`src/rtl/pod_pkg.sv`:
```
`default_nettype none
// ============================================================================
// Module      : pod_pkg
// Description : Shared pod definitions: bring-up state encoding and default
//               timing constants (also used by the power controller's mate
//               delay).
// Revision    : 1.0 - initial release
// ============================================================================
package pod_pkg;

  // Default timings at 125 MHz
  localparam int unsigned c_pod_settle_cycles  = 32'd1250000;   // 10 ms
  localparam int unsigned c_pod_pgood_timeout  = 32'd12500000;  // 100 ms
  localparam int unsigned c_pod_reset_hold     = 32'd125000;    // 1 ms
  localparam int          c_pod_cnt_width      = 24;

  typedef enum logic [2:0] {
    S_IDLE       = 3'd0,
    S_SETTLE     = 3'd1,
    S_WAIT_PGOOD = 3'd2,
    S_RESET_HOLD = 3'd3,
    S_READY      = 3'd4,
    S_FAULT      = 3'd5
  } pod_bringup_state_t;

endpackage
`default_nettype wire

```
`src/rtl/pod_bringup_sequencer_sync.sv`:
```
`default_nettype none
// ============================================================================
// Module      : ThreeStageSynchronizer
// Description : Three-flop synchronizer for a single asynchronous bit, with
//               an optional input register ahead of the chain.
// Revision    : 1.0 - initial release
// ============================================================================
module ThreeStageSynchronizer #(
  parameter bit INIT   = 1'b0,
  parameter bit IN_REG = 1'b0
) (
  input  logic clk,
  input  logic rst_n,
  input  logic d,
  output logic q
);

  logic       w_d_in;
  logic [2:0] r_sync;

  generate
    if (IN_REG) begin : g_in_reg
      logic r_in;
      // Optional register on the raw input before the synchronizing chain
      always_ff @(posedge clk or negedge rst_n) begin
        if (!rst_n) r_in <= INIT;
        else        r_in <= d;
      end
      assign w_d_in = r_in;
    end else begin : g_no_in_reg
      assign w_d_in = d;
    end
  endgenerate

  // Shift the input through three flops to resolve metastability
  always_ff @(posedge clk or negedge rst_n) begin
    if (!rst_n) r_sync <= {3{INIT}};
    else        r_sync <= {r_sync[1:0], w_d_in};
  end

  assign q = r_sync[2];

endmodule
`default_nettype wire

```
`src/rtl/pod_bringup_sequencer.sv`:
```
`default_nettype none
// ============================================================================
// Module      : pod_bringup_sequencer
// Description : After pod power is enabled, waits for the rail to settle,
//               checks power-good with a timeout, enables the I/O buffers,
//               holds then releases pod reset and flags the pod ready.
//               Power-good faults are sticky; bring-ups are counted.
// Revision    : 1.0 - initial release
// ============================================================================
module pod_bringup_sequencer
  import pod_pkg::*;
#(
  parameter int unsigned SETTLE_CYCLES = c_pod_settle_cycles,
  parameter int unsigned PGOOD_TIMEOUT = c_pod_pgood_timeout,
  parameter int unsigned RESET_HOLD    = c_pod_reset_hold,
  parameter int          CNT_WIDTH     = c_pod_cnt_width
) (
  input  logic        clk_125mhz,
  input  logic        rst_n,
  input  logic        pod_power_en,
  input  logic        pod_power_good,
  input  logic        clear_fault,
  output logic        pod_rst_n,
  output logic        pod_io_en,
  output logic        pod_ready,
  output logic        pgood_fault,
  output logic [15:0] bringup_count
);

  localparam logic [CNT_WIDTH-1:0] c_settle_last  = CNT_WIDTH'(SETTLE_CYCLES - 1);
  localparam logic [CNT_WIDTH-1:0] c_timeout_last = CNT_WIDTH'(PGOOD_TIMEOUT - 1);
  localparam logic [CNT_WIDTH-1:0] c_hold_last    = CNT_WIDTH'(RESET_HOLD - 1);

  pod_bringup_state_t r_state, w_state_nxt;
  logic [CNT_WIDTH-1:0] r_cnt, w_cnt_nxt;
  logic        r_pod_rst_n,  w_pod_rst_n_nxt;
  logic        r_pod_io_en,  w_pod_io_en_nxt;
  logic        r_pod_ready,  w_pod_ready_nxt;
  logic        r_pgood_fault, w_pgood_fault_nxt;
  logic [15:0] r_bringup_count, w_bringup_count_nxt;
  logic        w_pgood_sync;

  ThreeStageSynchronizer #(
    .INIT   (1'b0),
    .IN_REG (1'b0)
  ) u_pgood_sync (
    .clk   (clk_125mhz),
    .rst_n (rst_n),
    .d     (pod_power_good),
    .q     (w_pgood_sync)
  );

  // State, counter and all outputs are registered together
  always_ff @(posedge clk_125mhz or negedge rst_n) begin
    if (!rst_n) begin
      r_state         <= S_IDLE;
      r_cnt           <= '0;
      r_pod_rst_n     <= 1'b0;
      r_pod_io_en     <= 1'b0;
      r_pod_ready     <= 1'b0;
      r_pgood_fault   <= 1'b0;
      r_bringup_count <= 16'h0000;
    end else begin
      r_state         <= w_state_nxt;
      r_cnt           <= w_cnt_nxt;
      r_pod_rst_n     <= w_pod_rst_n_nxt;
      r_pod_io_en     <= w_pod_io_en_nxt;
      r_pod_ready     <= w_pod_ready_nxt;
      r_pgood_fault   <= w_pgood_fault_nxt;
      r_bringup_count <= w_bringup_count_nxt;
    end
  end

  // Next-state and next-output decode; a fault set later in this block
  // overrides the clear applied in the defaults
  always_comb begin
    w_state_nxt         = r_state;
    w_cnt_nxt           = r_cnt;
    w_pod_rst_n_nxt     = r_pod_rst_n;
    w_pod_io_en_nxt     = r_pod_io_en;
    w_pod_ready_nxt     = r_pod_ready;
    w_pgood_fault_nxt   = clear_fault ? 1'b0 : r_pgood_fault;
    w_bringup_count_nxt = r_bringup_count;

    if ((r_state != S_IDLE) && !pod_power_en) begin
      // Unplug is a normal event: drop everything, no fault
      w_state_nxt     = S_IDLE;
      w_cnt_nxt       = '0;
      w_pod_rst_n_nxt = 1'b0;
      w_pod_io_en_nxt = 1'b0;
      w_pod_ready_nxt = 1'b0;
    end else begin
      case (r_state)
        S_IDLE: begin
          w_pod_rst_n_nxt = 1'b0;
          w_pod_io_en_nxt = 1'b0;
          w_pod_ready_nxt = 1'b0;
          if (pod_power_en) begin
            w_cnt_nxt   = '0;
            w_state_nxt = S_SETTLE;
          end
        end
        S_SETTLE: begin
          if (r_cnt == c_settle_last) begin
            w_cnt_nxt   = '0;
            w_state_nxt = S_WAIT_PGOOD;
          end else begin
            w_cnt_nxt = r_cnt + 1'b1;
          end
        end
        S_WAIT_PGOOD: begin
          if (w_pgood_sync) begin
            w_pod_io_en_nxt = 1'b1;
            w_cnt_nxt       = '0;
            w_state_nxt     = S_RESET_HOLD;
          end else if (r_cnt == c_timeout_last) begin
            w_pgood_fault_nxt = 1'b1;
            w_cnt_nxt         = '0;
            w_state_nxt       = S_FAULT;
          end else begin
            w_cnt_nxt = r_cnt + 1'b1;
          end
        end
        S_RESET_HOLD: begin
          if (!w_pgood_sync) begin
            w_pgood_fault_nxt = 1'b1;
            w_pod_io_en_nxt   = 1'b0;
            w_cnt_nxt         = '0;
            w_state_nxt       = S_FAULT;
          end else if (r_cnt == c_hold_last) begin
            w_pod_rst_n_nxt = 1'b1;
            w_pod_ready_nxt = 1'b1;
            w_cnt_nxt       = '0;
            if (r_bringup_count != 16'hffff)
              w_bringup_count_nxt = r_bringup_count + 16'h0001;
            w_state_nxt = S_READY;
          end else begin
            w_cnt_nxt = r_cnt + 1'b1;
          end
        end
        S_READY: begin
          if (!w_pgood_sync) begin
            w_pod_rst_n_nxt   = 1'b0;
            w_pod_io_en_nxt   = 1'b0;
            w_pod_ready_nxt   = 1'b0;
            w_pgood_fault_nxt = 1'b1;
            w_state_nxt       = S_FAULT;
          end
        end
        S_FAULT: begin
          w_pod_rst_n_nxt = 1'b0;
          w_pod_io_en_nxt = 1'b0;
          w_pod_ready_nxt = 1'b0;
        end
        default: begin
          w_state_nxt     = S_IDLE;
          w_cnt_nxt       = '0;
          w_pod_rst_n_nxt = 1'b0;
          w_pod_io_en_nxt = 1'b0;
          w_pod_ready_nxt = 1'b0;
        end
      endcase
    end
  end

  assign pod_rst_n     = r_pod_rst_n;
  assign pod_io_en     = r_pod_io_en;
  assign pod_ready     = r_pod_ready;
  assign pgood_fault   = r_pgood_fault;
  assign bringup_count = r_bringup_count;

endmodule
`default_nettype wire

```
`config.mk`:
```
export PLATFORM = asap7
export DESIGN_NAME = pod_bringup_sequencer
export DESIGN_NICKNAME = d
export VERILOG_FILES = /design/src/rtl/pod_pkg.sv /design/src/rtl/pod_bringup_sequencer_sync.sv /design/src/rtl/pod_bringup_sequencer.sv
export SDC_FILE = /design/constraint.sdc
export NUM_CORES = 1
export LEC_CHECK = 0
export BUFFER_PORTS_ARGS = -buffer_cell BUFx2_ASAP7_75t_R
export CORE_MARGIN = 2.5
export CORE_UTILIZATION = 35
export CORNER = TC
export DETAILED_ROUTE_END_ITERATION = 8
export GPL_TIMING_DRIVEN = 0
export PLACE_DENSITY_LB_ADDON = 0.3
export REMOVE_ABC_BUFFERS = 1
export SLEW_MARGIN = 20
export SYNTH_ARGS = -nofsm -noshare
export SYNTH_HDL_FRONTEND = slang
export SYNTH_HIERARCHICAL = 1
export SYNTH_MINIMUM_KEEP_SIZE = 0
export SYNTH_SLANG_ARGS = --single-unit
```
`constraint.sdc`:
```
# times in ps, capacitances in fF
create_clock -name clk_125mhz -period 995 [get_ports clk_125mhz]
set_input_delay 99.5 -clock clk_125mhz [delete_from_list [all_inputs] [get_ports clk_125mhz]]
set_output_delay 99.5 -clock clk_125mhz [all_outputs]
set_load 10 [all_outputs]
```
==> results of run 1 <==
==> how the worst max path moves through the flow <==
stage | to | slack (ps) | cells after the start
CTS | r_cnt[18] | 538 | 7
global placement | r_cnt[18] | 547 | 7
finish | r_cnt[18] | 534 | 7
detailed placement | r_cnt[18] | 546 | 7
global route | r_cnt[18] | 523 | 7
floorplan | r_cnt[18] | 578 | 7
==> per-stage QoR <==
stage	utilization	hold slack [ps]	worst slack [ps]	instances
after floorplan	-	51.4	578	317
after global placement	0.415	51.6	547	417
after detailed placement	0.415	51.8	546	417
after CTS	0.422	34.8	538	425
after global routing	0.422	31.6	523	425
final	0.422	35.4	534	425
==> sequential cells by signal, summed over array words and instances, names as in the netlist <==
register / count
pgood_fault: 1
r_state: 3
pod_ready: 1
bringup_count: 16
u_pgood_sync/r_sync: 3
pod_io_en: 1
r_cnt: 24
==> placed cells by master, fill, tap and decap left out <==
| cell | instances |
|---|---|
| TIEHIx1 | 49 |
| AND4x1 | 5 |
| DFFASRHQNx1 | 49 |
| NOR3x1 | 1 |
| AO32x1 | 3 |
| XNOR2x2 | 11 |
| BUFx2 | 24 |
| NOR2x1 | 9 |
| AND3x2 | 1 |
| OR3x1 | 20 |
| BUFx4 | 5 |
| OR2x2 | 7 |
| AO21x1 | 9 |
| INVx1 | 40 |
| OA211x2 | 7 |
| INVx3 | 3 |
| OR4x1 | 16 |
| AND3x1 | 11 |
| NAND2x1 | 16 |
| AOI22x1 | 2 |
| OA21x2 | 5 |
| AND5x1 | 1 |
| AO22x1 | 2 |
| AOI21x1 | 2 |
| NAND3x1 | 1 |
| OR5x1 | 8 |
| INVx4 | 3 |
| XNOR2x1 | 1 |
| AO33x2 | 1 |
| AO221x1 | 4 |
| OAI21x1 | 13 |
| AND2x2 | 16 |
| XOR2x2 | 4 |
==> final cells by class <==
class	instances	area (um^2)	area share
inverters	43	1.97	0.0428
clock buffers	5	0.510	0.0111
clock inverters	3	0.262	0.00570
multi-input cells	176	18.6	0.404
flip-flops and latches	49	18.6	0.404
well taps	76	2.22	0.0481
repair buffers	24	1.75	0.0380
tie cells	49	2.14	0.0466
==> logic make-up after synthesis <==
| logic type | count (synthesis) | synth area share |
|---|---|---|
| compound gates | 48 | 0.138 |
| xor+xnor | 16 | 0.0646 |
| buf+inv | 51 | 0.0675 |
| flops | 49 | 0.465 |
| other cells | 2 | 0.00219 |
| simple gates | 112 | 0.263 |
==> layer usage <==
layer | routed length (um) | GRT usage
M5 | 17 | 0.0115
M6 | 0 | 0
M4 | 38 | 0.00923
M3 | 375 | 0.0731
M7 | 0 | 0
M2 | 315 | 0.0846
==> worst max-delay path, delay by kind of cell, from the launching register on <==
family	cells	cell delay (ps)
xor gates and xnor gates	1	42
DFF	1	87
and+or+nand+nor	6	309
==> report_power, final <==
part | internal [mW] | leakage, nW | switching, mW
sequential | 0.0381 | 7.57 | 0.00323
clock | 0.0107 | 0.904 | 0.0204
combinational | 0.00736 | 24.9 | 0.0159
total | 0.0561 | 33.3 | 0.0396
==> reports/qor.yml, run 1 <==
cells_and_area:
  syn_to_final_growth_pct: 15.2
  fin_area_um2: 46.0
  drive_above_1_share: 0.249
  fill_cells: 600
  num_antenna_cells: 0
  nets: 353
worst_setup_path:
  ff2ff_path_depth: 7
  setup.worst_path.start: "r_cnt[0]"
  cp.required_ps: 1038
  timing.rr.start: "r_cnt[0]"
  path_cells: "OR4x1 -> OR2x2 -> OR3x1 -> OR5x1 -> OR3x1 -> XOR2x2 -> AND2x2"
  path_max_fanout: 14
  rr_endpoint: "r_cnt[18]"
  endpoint_kind: "register"
  slowest_delay_ps: 92
  worst_ep_arrival_time_ps: 504
  start_kind: "register"
  critPathKind: "reg2reg"
  regToRegSetupSlack_ps: 534
  path_common_cell: "OR3x1"
  critPathSlowestCell: "OR5x1"
synth:
  synth_warnings: 33
  yosys-top-cells-count: "DFFASRHQNx1 (49), INVx1 (40), OR3x1 (20)"
  synth_top_area_frac: 0.465
  ys_seq_area_frac: 0.465
  async_flop_share: 1.00
  synth_area_leaders: "DFFASRHQNx1 (46%), XNOR2x2 (4.4%), INVx1 (4.4%)"
  synth.cell_area_um2: 40.0
  syn_area_per_cell_um2: 0.144
  synth.most_common_cell: "DFFASRHQNx1"
  synthCells: 278
  synth_top_cell_by_area: "DFFASRHQNx1"
  netlist-cell-type-count: 32
  synth_flop_cell: "DFFASRHQNx1"
  ys_seq_elements: 49
floorplan:
  die_h_um: 15.7
  core_area_um2: 109
  floorplan.initialDensity: 0.366
  dieArea_um2: 246
  die_w_um: 15.7
  ios: 25
  rows: 38
timing:
  tightestPinTransition_ps: 219
  period_minus_slack_ps: 461
  rsz0062_at_grt: "no"
  max_freq_mhz: 2170
  setup_viol: 0
  min_period_over_period: 0.463
  fin_setup_tns_ps: 0
  slew_headroom: 0.315
  finalHoldViolCount: 0
  drv_slew: 0
  finalClockSkew_ps: 4.35
cts:
  htree_levels: 2
  clk_pin_slew_worst_paths_ps: 30
  cts_setup_buffers: 0
  ctsHoldBuffers: 0
  clock_path_buffers: 2
  ctsRootBufferMaster: "BUFx4"
  cts_num_sinks: 49
  cts_tree: "done"
  cts-resized-gates: 0
  cts_made_buffers: 5
  insertion_delay_ps: 60
drt:
  dr_total_vias: 2706
  wl_um: 746
  wl_per_cell_um: 1.76
  drt_iter0_drc: 75
  post-route-drc-count: 0
  drt_first_pass_iters: 4
  drtAntennaViolNets: 0
  via_per_inst: 6.37
global_routing:
  grtUsageTotal: 0.0368
  grt_pass1_vias: 2541
  grt_pass1_wl_mm: 1.22
  grt_max_degree: 50
  grt-ovfl-total: 0
placed_design:
  hpwlAfterDp_um: 546
  numPortBuffers: 24
  place_congestion: 0.552
  placedInstanceArea_um2: 45.3
power_and_ir_drop:
  p_leak_nw: 33.3
  power.total_mw: 0.0957
  power.density_nw_per_um2: 2080
  ir_drop_mv: 0.887
job:
  maxCapViolations: 0
min_path:
  min_path_cells: 1
  whs_endpoint: "u_pgood_sync/r_sync[0]"
  hp-class: "in2reg"
  hold_path_startpoint: "pod_power_good"
status:
  status: "finished, final reports clean"
Power figures use the tool's default switching activity.
==> run 2: changes to the inputs <==
- clock period: 995 -> 480 ps (I/O delays scaled with it)
==> run 2 against run 1 <==
Against the previous run:
- clock skew is 0.21 ps higher
- hold slack got worse by 28 ps
- sequential power is 110% higher
- utilization up 0.13 points
- largest cell class unchanged
==> reports/qor.yml, run 2 (same netlist as run 1, synthesis figures left out) <==
floorplan:
  core_area_um2: 109  # unchanged
  die_w_um: 15.7  # unchanged
  rows: 38  # unchanged
  die_h_um: 15.7  # unchanged
  ios: 25  # unchanged
  floorplan.initialDensity: 0.366  # unchanged
  dieArea_um2: 246  # unchanged
cells_and_area:
  fin_util: 0.423  # +0.00133
  syn_to_final_growth_pct: 15.5
  drive_above_1_share: 0.254  # +0.00428
  final_cell_mix: "DFFASRHQNx1 (49), TIEHIx1 (49), INVx1 (40)"
  fin_area_um2: 46.2  # +0.32%
  largest_reg_flops: 24  # unchanged
  fill_cells: 600  # unchanged
  nets: 355  # +0.57%
  layout.cells.non_filler: 427  # +0.47%
  num_antenna_cells: 0  # unchanged
  largest_register: "r_cnt"
global_routing:
  grt_pass1_wl_mm: 1.22  # about the same
  grt_max_degree: 50  # unchanged
  grt_pass1_vias: 2542  # +0.039%
  grt-ovfl-total: 0  # unchanged
  grtUsageTotal: 0.0368  # about the same
drt:
  topRoutingLayerUsed: "M5"
  post-route-drc-count: 0  # unchanged
  drt_first_pass_iters: 4  # unchanged
  dr_total_vias: 2725  # +0.70%
  via_per_inst: 6.38  # +0.23%
  wl_m3_um: 373  # -0.53%
  drt_iter0_drc: 77  # +2.7%
  wl_um: 744  # -0.27%
  wl_m4_um: 42  # +11%
  drtAntennaViolNets: 0  # unchanged
  wl_per_cell_um: 1.74  # -0.74%
  drt-m2-wl_um: 311  # -1.3%
power_and_ir_drop:
  power.total_mw: 0.198  # +110%
  sw_frac_of_total: 0.412  # -0.00114
  clkPwrFrac: 0.322  # -0.003
  p_leak_nw: 33.5  # +0.41%
  ir_drop_mv: 1.83  # +110%
  switchingPower_mw: 0.0817  # +110%
  pwr-share-seq: 0.432  # about the same
  p_int_mw: 0.117  # +110%
  pwr-share-comb: 0.245  # +0.002
  power.density_nw_per_um2: 4290  # +110%
cts:
  insertion_delay_ps: 60  # about the same
  htree_levels: 2  # unchanged
  cts_tree: "done"
  cts_made_buffers: 5  # unchanged
  clk_pin_slew_worst_paths_ps: 30  # about the same
  clock_path_buffers: 2  # unchanged
  cts_num_sinks: 49  # unchanged
  cts_setup_buffers: 0  # unchanged
  ctsRootBufferMaster: "BUFx4"
timing:
  finalHoldViolCount: 0  # unchanged
  slew_headroom: 0.319  # +0.00455
  max_freq_mhz: 2180  # +0.45%
  setup_viol: 0  # unchanged
  finalClockSkew_ps: 4.56  # +0.207 ps
  fin_setup_tns_ps: 0  # unchanged
  min_period_over_period: 0.956  # +0.493
  fin_ws_ps: 20.9  # -513 ps
  rsz0062_at_grt: "no"
  timing.hold.ws_ps: 7.05  # -28.3 ps
  drv_slew: 0  # unchanged
  period_minus_slack_ps: 459  # -2.05 ps
  tightestPinTransition_ps: 218  # -1.45 ps
placed_design:
  hpwlAfterDp_um: 546  # unchanged
  numPortBuffers: 24  # unchanged
  placedInstanceArea_um2: 45.3  # unchanged
  placedCellCount: 417  # unchanged
  pre_cts_slack_ps: 31.0  # -515 ps
  place_congestion: 0.552  # unchanged
status:
  status: "finished, final reports clean"
job:
  maxCapViolations: 0  # unchanged
worst_setup_path:
  start_kind: "register"
  worst_ep_arrival_time_ps: 502  # -2 ps
  cp.required_ps: 523  # -515 ps
  critPathKind: "reg2reg"
  endpoint_kind: "register"
  path_max_fanout: 14  # unchanged
min_path:
  hp-class: "in2reg"
run 2: cell types whose count changed in the layout (fill, tap and decap cells not counted):
| cell | change |
|---|---|
| BUFx2 | +2 |
run 2: layout make-up:
cell class,instances,area (um^2),area share
tie cells,49,2.14,0.0464
clock inverters,3,0.262,0.00568
flip-flops and latches,49,18.6,0.402
well taps,76,2.22,0.0480
repair buffers,26,1.90,0.0410
clock buffers,5,0.510,0.0111
inverters,43,1.97,0.0426
multi-input cells,176,18.6,0.403
run 2: layer usage:
metal | track usage | up-vias
M1 | - | 1053
M2 | 0.0850 | 1536
M3 | 0.0731 | 113
M4 | 0.00859 | 23
M5 | 0.0115 | 0
M6 | 0 | 0
M7 | 0 | -
run 2: what timing repair did:
item | CTS | global route
gates resized for setup | 0 | 0
endpoints found under the setup margin | 0 | 0
hold buffers | 1 | 1
hold endpoints to repair | 1 | 1
run 2: final timing paths:
check,start,endpoint,slack [ps],depth (start not counted)
max reg2reg,r_cnt[0],r_cnt[18],21,7
max in group asynchronous,rst_n,r_cnt[23],407,1
max,r_cnt[0],r_cnt[18],21,7
min,clear_fault,pgood_fault,7,3
min in group asynchronous,rst_n,r_cnt[5],26,1
min reg2reg,u_pgood_sync/r_sync[0],u_pgood_sync/r_sync[1],50,1
run 2: power groups by stage:
stage          logic (mW)  clock network (mW)  registers (mW)
3_5_place_dp       0.0483                   0          0.0883
2_1_floorplan      0.0391                   0          0.0871
6_report           0.0486              0.0639          0.0857
5_1_grt            0.0516              0.0693          0.0860
3_3_place_gp       0.0484                   0          0.0882
4_1_cts            0.0486              0.0662          0.0856
run 2: worst max-delay path, cell delays in order (launching register included):
cell	delay (ps)
DFFASRHQNx1	87
OR4x1	57
OR2x2	38
OR3x1	41
OR5x1	92
OR3x1	60
XOR2x2	42
AND2x2	19
==> run 3: changes to the inputs <==
- PLACE_DENSITY: default -> 0.5
- PLACE_DENSITY_LB_ADDON: 0.3 -> default
==> run 3 against run 2 <==
Against the previous run:
- maximum frequency is 0.16% lower
- cell count stayed put
- utilization is 0.12 points higher
- clock power is 12% higher
- combinational power is 1% higher
- total power is 3.9% higher
- sequential share of layout area is 0.11 points lower
- design area is 0.28% higher
- flip-flop and latch count stayed put
==> reports/qor.yml, run 3 (same netlist as run 1, synthesis figures left out) <==
floorplan:
  core_area_um2: 109  # unchanged
  die_h_um: 15.7  # unchanged
  die_w_um: 15.7  # unchanged
  dieArea_um2: 246  # unchanged
  floorplan.initialDensity: 0.366  # unchanged
  rows: 38  # unchanged
  ios: 25  # unchanged
cells_and_area:
  fill_cells: 586  # -2.3%
  fin_util: 0.424  # +0.00120
  nets: 355  # unchanged
  drive_above_1_share: 0.254  # unchanged
  multiInputGateArea_um2: 18.6  # unchanged
  largest_reg_flops: 24  # unchanged
  final_cell_mix: "DFFASRHQNx1 (49), TIEHIx1 (49), INVx1 (40)"
  seqCellArea_um2: 18.6  # unchanged
  num_antenna_cells: 0  # unchanged
  largest_register: "r_cnt"
  syn_to_final_growth_pct: 15.9
drt:
  wl_per_cell_um: 1.73  # -0.54%
  post-route-drc-count: 0  # unchanged
  dr_total_vias: 2713  # -0.44%
  drt_iter0_drc: 84  # +9.1%
  drt-m2-wl_um: 320  # +2.9%
  wl_m4_um: 39  # -7.1%
  drt_first_pass_iters: 3  # -1
  wl_m3_um: 362  # -2.9%
  drtAntennaViolNets: 0  # unchanged
  via_per_inst: 6.35  # -0.44%
  wl_um: 740  # -0.54%
global_routing:
  grt-ovfl-total: 0  # unchanged
  top_usage_layer: "M2"
  grtUsagem3: 0.0720  # -0.00108
  grt_pass1_wl_mm: 1.22  # about the same
  grt.m4_usage: 0.0116  # +0.00302
  grtUsageTotal: 0.0372  # +0.000412
  grt.m2_usage: 0.0879  # +0.00294
  grt_pass1_vias: 2436  # -4.2%
  grt_max_degree: 50  # unchanged
cts:
  cts_made_buffers: 5  # unchanged
  cts_tree: "done"
  clock_path_buffers: 2  # unchanged
  clk_pin_slew_worst_paths_ps: 31  # about the same
  cts_num_sinks: 49  # unchanged
  insertion_delay_ps: 60  # about the same
  ctsRootBufferMaster: "BUFx4"
  htree_levels: 2  # unchanged
timing:
  slew_headroom: 0.270  # -0.0489
  period_minus_slack_ps: 460  # +0.741 ps
  max_freq_mhz: 2170  # -0.16%
  finalHoldViolCount: 0  # unchanged
  finalClockSkew_ps: 5.31  # +0.754 ps
  tightestPinTransition_ps: 233  # +15.7 ps
  min_period_over_period: 0.958  # +0.00154
  setup_viol: 0  # unchanged
  drv_slew: 0  # unchanged
  fin_setup_tns_ps: 0  # unchanged
  rsz0062_at_grt: "no"
worst_setup_path:
  path_cells: "OR4x1 -> OR2x2 -> OR3x1 -> OR5x1 -> OR3x1 -> XOR2x2 -> AND2x2"
  critPathTopFamily: "simple AND/OR/NAND/NOR gates"
  worst_ep_arrival_time_ps: 502  # about the same
  cp.required_ps: 522  # about the same
  path_max_fanout: 14  # unchanged
  critPathSlowestCell: "OR5x1"
  critPathKind: "reg2reg"
  start_kind: "register"
  path_common_cell: "OR3x1"
  slowest_delay_ps: 93  # about the same
  critPathBufInv: 0  # unchanged
  endpoint_kind: "register"
power_and_ir_drop:
  power.density_nw_per_um2: 4450  # +3.6%
  p_leak_nw: 33.7  # +0.64%
  power.total_mw: 0.206  # +3.9%
  ir_drop_mv: 1.70  # -7.3%
min_path:
  hp-class: "in2reg"
placed_design:
  place_congestion: 0.515  # -6.7%
  numPortBuffers: 24  # unchanged
  hpwlAfterDp_um: 537  # -1.7%
job:
  maxCapViolations: 0  # unchanged
status:
  status: "finished, final reports clean"
[run 3: changes by cell type in the layout (fill, tap and decap cells not counted), sizes merged]
cell | before | now
BUF | 31 | 32
INV | 46 | 45
[run 3: worst paths after layout]
| kind | end | from | cells after the start | slack [ps] |
|---|---|---|---|---|
| min in group asynchronous | r_cnt[0] | rst_n | 1 | 22 |
| hold reg to reg | u_pgood_sync/r_sync[1] | u_pgood_sync/r_sync[0] | 1 | 50 |
| setup / recovery | r_cnt[18] | r_cnt[0] | 7 | 20 |
| max in group asynchronous | r_cnt[8] | rst_n | 1 | 401 |
| hold / removal | pgood_fault | clear_fault | 3 | 5 |
| setup reg to reg | r_cnt[18] | r_cnt[0] | 7 | 20 |
[run 3: area by class of cell]
cell class	instances	area share
well taps	76	0.0479
tie cells	49	0.0463
flip-flops and latches	49	0.401
clock buffers	6	0.0148
repair buffers	26	0.0409
clock inverters	2	0.00472
inverters	43	0.0425
multi-input cells	176	0.402
[run 3: repair_timing]
action	in CTS	in global routing
hold endpoints to repair	1	0
hold buffers	2	0
setup buffers	0	0
gates resized for setup	0	0
[run 3: layer usage]
| layer | up-vias | part of all wire |
|---|---|---|
| M1 | 1053 | - |
| M2 | 1542 | 0.43 |
| M3 | 97 | 0.49 |
| M4 | 21 | 0.053 |
| M5 | 0 | 0.023 |
| M6 | 0 | 0 |
| M7 | - | 0 |
[run 3: worst min-delay path, stage by stage]
cell	delay (ps)
BUFx2	13
INVx1	5
AO32x1	17
[run 3: stage by stage]
step	hold slack (ps)	setup slack, ps	cell area [um^2]	instances
final	5.25	20.2	46.3	427
after global placement	51.8	27.0	45.3	417
after detailed placement	51.6	26.5	45.3	417
after floorplan	26.8	62.9	41.3	317
after global routing	3.23	11.6	46.3	427
after CTS	3.92	20.7	46.3	427
[run 3: where the power goes]
part	switching, mW	internal [mW]	total, mW	leakage [nW]
sequential	0.00657	0.0790	0.0855	7.57
combinational	0.0336	0.0155	0.0491	25.0
clock	0.0426	0.0288	0.0715	1.12
